File: src/rtl/imem_pkg.sv
// imem_pkg: shared types, constants and address helpers for the
// instruction-memory responder.
//   state_e      : responder FSM states (IDLE, WAIT, RESP)
//   WORD_W       : instruction word width
//   DEF_*        : default parameter values for imem_responder
//   word_index() : byte address -> word index
//   addr_err()   : misaligned or out-of-range fetch address
package imem_pkg;

  localparam int WORD_W          = 32;
  localparam int DEF_ADDR_W      = 8;
  localparam int DEF_DEPTH_WORDS = 64;
  localparam int DEF_LATENCY     = 2;

  typedef enum logic [1:0] {
    IDLE = 2'd0,
    WAIT = 2'd1,
    RESP = 2'd2
  } state_e;

  // Callers zero-extend their ADDR_W-bit address to 32 bits.
  function automatic logic [31:0] word_index(input logic [31:0] addr);
    return addr >> 2;
  endfunction

  function automatic logic addr_err(input logic [31:0] addr, input int depth);
    return (addr[1:0] != 2'b00) || (word_index(addr) >= 32'(depth));
  endfunction

endpackage

File: src/rtl/imem_word_array.sv
// imem_word_array: DEPTH_WORDS x 32-bit program storage.
//   clk     in  clock
//   wr_en   in  write strobe (already qualified by the load handshake)
//   wr_idx  in  word index to write; out-of-range writes are dropped
//   wr_data in  word to write
//   rd_idx  in  word index to read (asynchronous read)
//   rd_data out word at rd_idx; 0 for an out-of-range index
module imem_word_array
  import imem_pkg::*;
#(
  parameter int IDX_W       = 6,
  parameter int DEPTH_WORDS = 64
) (
  input  logic              clk,
  input  logic              wr_en,
  input  logic [IDX_W-1:0]  wr_idx,
  input  logic [WORD_W-1:0] wr_data,
  input  logic [IDX_W-1:0]  rd_idx,
  output logic [WORD_W-1:0] rd_data
);

  localparam int AW = (DEPTH_WORDS > 1) ? $clog2(DEPTH_WORDS) : 1;

  logic [WORD_W-1:0] mem_q [DEPTH_WORDS];

  logic wr_in_range;
  logic rd_in_range;

  assign wr_in_range = 32'(wr_idx) < 32'(DEPTH_WORDS);
  assign rd_in_range = 32'(rd_idx) < 32'(DEPTH_WORDS);

  // NOTE: the storage has no reset branch; program words must survive a
  // responder reset, and a reset loop over the array would also stop it
  // mapping onto RAM. Sequential state is always written with <= so every
  // flop samples pre-edge values regardless of statement order.
  always_ff @(posedge clk) begin
    if (wr_en && wr_in_range) begin
      mem_q[wr_idx[AW-1:0]] <= wr_data;
    end
  end

  assign rd_data = rd_in_range ? mem_q[rd_idx[AW-1:0]] : '0;

endmodule

File: src/rtl/imem_responder.sv
// imem_responder: serves 32-bit instruction fetches over a valid/ready
// request/response handshake with a fixed LATENCY, plus a side load port
// for writing program words while idle.
//   clk, reset         clock; synchronous active-high reset
//   req_valid/ready    fetch request handshake, req_addr = byte PC
//   rsp_valid/ready    response handshake, rsp_data word, rsp_err flag
//   load_en/ready      program-word write; load_addr (byte), load_data
//   fetch_count        completed response handshakes (wraps at 16 bits)
module imem_responder
  import imem_pkg::*;
#(
  parameter int ADDR_W      = DEF_ADDR_W,
  parameter int DEPTH_WORDS = DEF_DEPTH_WORDS,
  parameter int LATENCY     = DEF_LATENCY
) (
  input  logic              clk,
  input  logic              reset,
  input  logic              req_valid,
  output logic              req_ready,
  input  logic [ADDR_W-1:0] req_addr,
  output logic              rsp_valid,
  input  logic              rsp_ready,
  output logic [WORD_W-1:0] rsp_data,
  output logic              rsp_err,
  input  logic              load_en,
  output logic              load_ready,
  input  logic [ADDR_W-1:0] load_addr,
  input  logic [WORD_W-1:0] load_data,
  output logic [15:0]       fetch_count
);

  localparam int IDX_W = ADDR_W - 2;
  localparam int CNT_W = 4;

  state_e            state_q, state_d;
  logic [CNT_W-1:0]  cnt_q, cnt_d;
  logic [IDX_W-1:0]  idx_q, idx_d;
  logic              err_q, err_d;
  logic [WORD_W-1:0] rsp_data_q, rsp_data_d;
  logic              rsp_err_q, rsp_err_d;
  logic [15:0]       fetch_count_q, fetch_count_d;

  logic [IDX_W-1:0]  req_idx;
  logic              req_err;
  logic [IDX_W-1:0]  load_idx;
  logic [IDX_W-1:0]  rd_idx;
  logic [WORD_W-1:0] rd_data;
  logic              mem_wr_en;

  assign req_idx  = IDX_W'(word_index(32'(req_addr)));
  assign req_err  = addr_err(32'(req_addr), DEPTH_WORDS);
  assign load_idx = IDX_W'(word_index(32'(load_addr)));

  // The array is read at the index about to be captured into the response
  // register: straight from the request when LATENCY==1 skips WAIT,
  // otherwise from the index latched at acceptance.
  assign rd_idx = (state_q == IDLE) ? req_idx : idx_q;

  imem_word_array #(
    .IDX_W       (IDX_W),
    .DEPTH_WORDS (DEPTH_WORDS)
  ) u_array (
    .clk     (clk),
    .wr_en   (mem_wr_en),
    .wr_idx  (load_idx),
    .wr_data (load_data),
    .rd_idx  (rd_idx),
    .rd_data (rd_data)
  );

  always_ff @(posedge clk) begin
    if (reset) begin
      state_q       <= IDLE;
      cnt_q         <= '0;
      idx_q         <= '0;
      err_q         <= 1'b0;
      rsp_data_q    <= '0;
      rsp_err_q     <= 1'b0;
      fetch_count_q <= '0;
    end else begin
      state_q       <= state_d;
      cnt_q         <= cnt_d;
      idx_q         <= idx_d;
      err_q         <= err_d;
      rsp_data_q    <= rsp_data_d;
      rsp_err_q     <= rsp_err_d;
      fetch_count_q <= fetch_count_d;
    end
  end

  always_comb begin
    // NOTE: every signal written below gets a default first, so no path
    // through the case leaves one unassigned and no latch is inferred.
    state_d       = state_q;
    cnt_d         = cnt_q;
    idx_d         = idx_q;
    err_d         = err_q;
    rsp_data_d    = rsp_data_q;
    rsp_err_d     = rsp_err_q;
    fetch_count_d = fetch_count_q;
    req_ready     = 1'b0;
    rsp_valid     = 1'b0;
    load_ready    = 1'b0;
    mem_wr_en     = 1'b0;

    unique case (state_q)
      IDLE: begin
        req_ready  = 1'b1;
        // A pending request always wins over a load in the same cycle.
        load_ready = ~req_valid;
        mem_wr_en  = load_en & ~req_valid;
        if (req_valid) begin
          idx_d = req_idx;
          err_d = req_err;
          cnt_d = CNT_W'(LATENCY - 1);
          if (LATENCY > 1) begin
            state_d = WAIT;
          end else begin
            state_d    = RESP;
            rsp_err_d  = req_err;
            rsp_data_d = req_err ? '0 : rd_data;
          end
        end
      end

      WAIT: begin
        cnt_d = cnt_q - 1'b1;
        if (cnt_q == CNT_W'(1)) begin
          state_d    = RESP;
          rsp_err_d  = err_q;
          rsp_data_d = err_q ? '0 : rd_data;
        end
      end

      RESP: begin
        rsp_valid = 1'b1;
        if (rsp_ready) begin
          state_d       = IDLE;
          fetch_count_d = fetch_count_q + 16'd1;
          rsp_data_d    = '0;
          rsp_err_d     = 1'b0;
        end
      end

      default: state_d = IDLE;
    endcase
  end

  assign rsp_data    = rsp_data_q;
  assign rsp_err     = rsp_err_q;
  assign fetch_count = fetch_count_q;

endmodule

File: config.mk
export PLATFORM = ihp-sg13g2
export DESIGN_NAME = imem_responder
export DESIGN_NICKNAME = d
export VERILOG_FILES = /design/src/rtl/imem_pkg.sv /design/src/rtl/imem_word_array.sv /design/src/rtl/imem_responder.sv
export SDC_FILE = /design/constraint.sdc
export NUM_CORES = 2
export LEC_CHECK = 0
export ABC_CLOCK_PERIOD_IN_PS = 1800
export BUFFER_PORTS_ARGS = -buffer_cell sg13g2_buf_4
export CORE_ASPECT_RATIO = 1.2
export CORE_UTILIZATION = 55
export DETAILED_ROUTE_END_ITERATION = 6
export MAX_ROUTING_LAYER = Metal4
export PLACE_DENSITY = 0.74
export SLEW_MARGIN = 40
export SYNTH_ARGS = -nofsm -noshare
export SYNTH_HDL_FRONTEND = slang
export SYNTH_SLANG_ARGS = --single-unit
File: constraint.sdc
create_clock -name clk -period 1.8 [get_ports clk]
set_input_delay 0 -clock clk [delete_from_list [all_inputs] [get_ports clk]]
set_output_delay 0 -clock clk [all_outputs]
set_load 0.03 [all_outputs]
==> results.cfg <==
[global_routing]
grt_pass1_wl_mm = 686
antenna_found_initial = 8
grt_overflow_total = 0
grtUsageTotal_pct = 22.7
grt_max_degree = 17
grt_pass1_vias = 74900

[synthesis]
synth_flop_cell = dfrbpq_1
synth_area_per_cell_sq_um = 23.2
synth_warnings = 1
yosysTopAreaCell = dfrbpq_1
netlist_area_sq_um = 184000
yosysSeqAreaShare_pct = 56.1
ys_types = 38
synth_top_area_share_pct = 56.1
synth_cells = 7937
yosys-top-cells-area = dfrbpq_1 (56%), mux2_1 (23%), nand2_1 (3.9%), mux4_1 (3.7%), nand3_1 (2.6%)
ys_ff_latch = 2110

[clock_tree]
tritoncts = built
clock_latency_ps = 460
clock_path_buffers = 4
clock-root-buffer = buf_16
cts.sinks = 2110
cts_htree_levels = 6
cts.clk_slew.worst_paths_ps = 30
cts_buffers = 345

[timing]
fmax_ghz = 0.459
tightest_slew_ps = 562
skew_ps = 13.9
hold_viol = 0
min_period_ps = 2180
drv_fanout = 2
setup_tns_ps = -297910
slew_violations = 0
fin_ws_ps = -377
rsz0062_at_grt = true
finalSetupViolCount = 2065
final.period_utilization_pct = 121
fin_hold_ws_ps = 140
relSlewSlack_pct = 77.6

[power_and_ir_drop]
finalPower_mw = 127
power_density_nw_per_um2 = 539
leakagePower_nw = 8220
vdd_drop_max_uv = 13200

[setup_path]
worstSetupStartpointType = flip-flop
path_class = flip-flop to flip-flop
required_ps = 2120
arrival_ps = 2490
cpMostUsedCell = nand3_1
path_delay_family = buffers and inverters
crit_fanout = 8
cp_slowest_stage_delay_ps = 280
crit_buf_inv = 6
cp_slowest_cell = o21ai_1
path_cells = or2_2, inv_8, buf_1, mux2_1, buf_4, buf_2, nand2_1, nand3_1, nand3_1, o21ai_1, buf_4, nand3_1, buf_2, o21ai_1
cp-end-kind = flip-flop

[status]
violations = fanout limit, setup timing
status = finished with violations

[floorplanning]
die_h_microns = 669
die_w_microns = 564
start_util_pct = 55.3
ios = 105
coreArea_sq_um = 333000
row_count = 167
n_tap_cell = 0
die_area_sq_um = 377000

[route]
drc = 0
dr.first_iter.drc_count = 6463
wl_per_cell_microns = 43.1
postRouteAntennaNets = 0
wl_mm = 497
via_per_inst = 6.48
vias = 74600
first_pass_iters = 7

[flow_run]
max_cap_viol_count = 0

[place]
io_buffers = 102
dp_hpwl_mm = 379
place_area_sq_um = 214000
post-place-ws_ps = -521
dp_cells = 11000
gp_congestion = 0.663

[final_layout]
nFillCells = 13500
area_growth_pct = 27.4
nNetsFinal = 11500
utilization_pct = 70.5
final_cell_area_sq_um = 235000
multiInputGateArea_sq_um = 69700
seqCellArea_sq_um = 103000
fin_cells = 11500
drive_gt1_share_pct = 14.6

[worst_hold_path]
hp-class = input pin to flip-flop
==> area by class of cell <==
| cell class | count | area share, % |
|---|---|---|
| Clock buffer | 369 | 7.13 |
| Inverter | 23 | 0.0595 |
| Antenna cell | 5 | 0.0116 |
| Clock inverter | 1 | 0.00309 |
| Timing Repair Buffer | 1993 | 12.6 |
| Tie cell | 2110 | 6.52 |
| Multi-Input combinational cell | 4908 | 29.7 |
| Sequential cell | 2110 | 44.0 |
==> logic make-up after synthesis <==
logic type | Yosys count | synth area share, %
AOI/OAI and AO/OA | 371 | 2.03
xor gates and xnor gates | 17 | 0.134
and+or+nand+nor | 2043 | 9.08
buffers and inverters | 918 | 6.38
muxes | 2477 | 26.3
other | 1 | 0.00394
DFF | 2110 | 56.1
==> path summary, 6_finish.rpt <==
| path | startpoint | endpoint | slack (ps) | cells past startpoint |
|---|---|---|---|---|
| worst max-delay path | state_q[0]$_SDFFE_PP0P_ | rsp_data[21]$_SDFFE_PP0P_ | -380 | 14 |
| worst min-delay path | load_data[31] | u_array.mem_q[9][31]$_DFFE_PP_ | 140 | 4 |
| worst max register to register | state_q[0]$_SDFFE_PP0P_ | rsp_data[21]$_SDFFE_PP0P_ | -380 | 14 |
| worst min register to register | u_array.mem_q[43][0]$_DFFE_PP_ | u_array.mem_q[43][0]$_DFFE_PP_ | 310 | 1 |
==> per-layer routing <==
layer / up-vias / global-route usage, % / routed length, microns
Metal4: 0 / 2.10 / 38900
Metal2: 36200 / 39.1 / 240000
Metal3: 3541 / 26.0 / 218000
Metal5: - / - / 0
Metal1: 34900 / - / -
==> power breakdown <==
part	switching [mW]	internal [mW]
registers	1.22	67.9
clock network	15.0	29.8
logic	6.51	6.10
total	22.7	104
==> synth_stat cells, types with 2 or more instances <==
cell,instances
mux2_1,2299
dfrbpq_1,2110
nand2_1,1001
nand3_1,537
buf_1,308
buf_4,276
o21ai_1,231
nor2_1,213
mux4_1,178
buf_8,161
buf_2,144
nand4_1,77
a22oi_1,55
a221oi_1,45
nor3_1,44
nor4_1,35
and2_1,33
a21oi_1,28
nand2b_1,25
inv_1,22
or4_1,16
or2_1,15
nor2b_1,14
a21o_1,12
nor2_2,10
xor2_1,9
and4_1,8
xnor2_1,8
buf_16,6
nand3b_1,6
and3_1,2
nand2_2,2
or3_1,2
==> tightest hold or removal path, stage by stage <==
cell and delay (ps):
dlygate4sd3_1 360, buf_4 110, nand2_1 50, o21ai_1 40
==> cell usage in the layout, fill, tap and decap left out, types with 61 or more instances in the layout <==
cell           instances
tiehi               2110
buf_4                337
nand4_1               77
nand2_1              988
mux4_1               178
nor2_1               163
buf_1                739
nand3_1              537
buf_2                335
buf_16               509
dlygate4sd3_1         61
mux2_1              2291
dfrbpq_1            2109
o21ai_1              231
buf_8                381
==> state kept, by name (all words and copies together), names as in the netlist <==
signal and cells:
cnt_q 4, state_q 2, idx_q 6, rsp_err 1
rsp_data 32, u_array.mem_q 2048, err_q 1, fetch_count 16
==> what timing repair did <==
| item | in CTS | in global routing |
|---|---|---|
| resized for setup | 180 | 177 |
| endpoints found under the setup margin | 2081 | 2087 |
| pin swaps | 48 | 65 |
| hold endpoints to repair | 1043 | 1 |
| setup buffers | 27 | 41 |
| cloned | 0 | 0 |
| hold buffers | 60 | 1 |
Note: power is estimated with default switching activity, not from simulation.
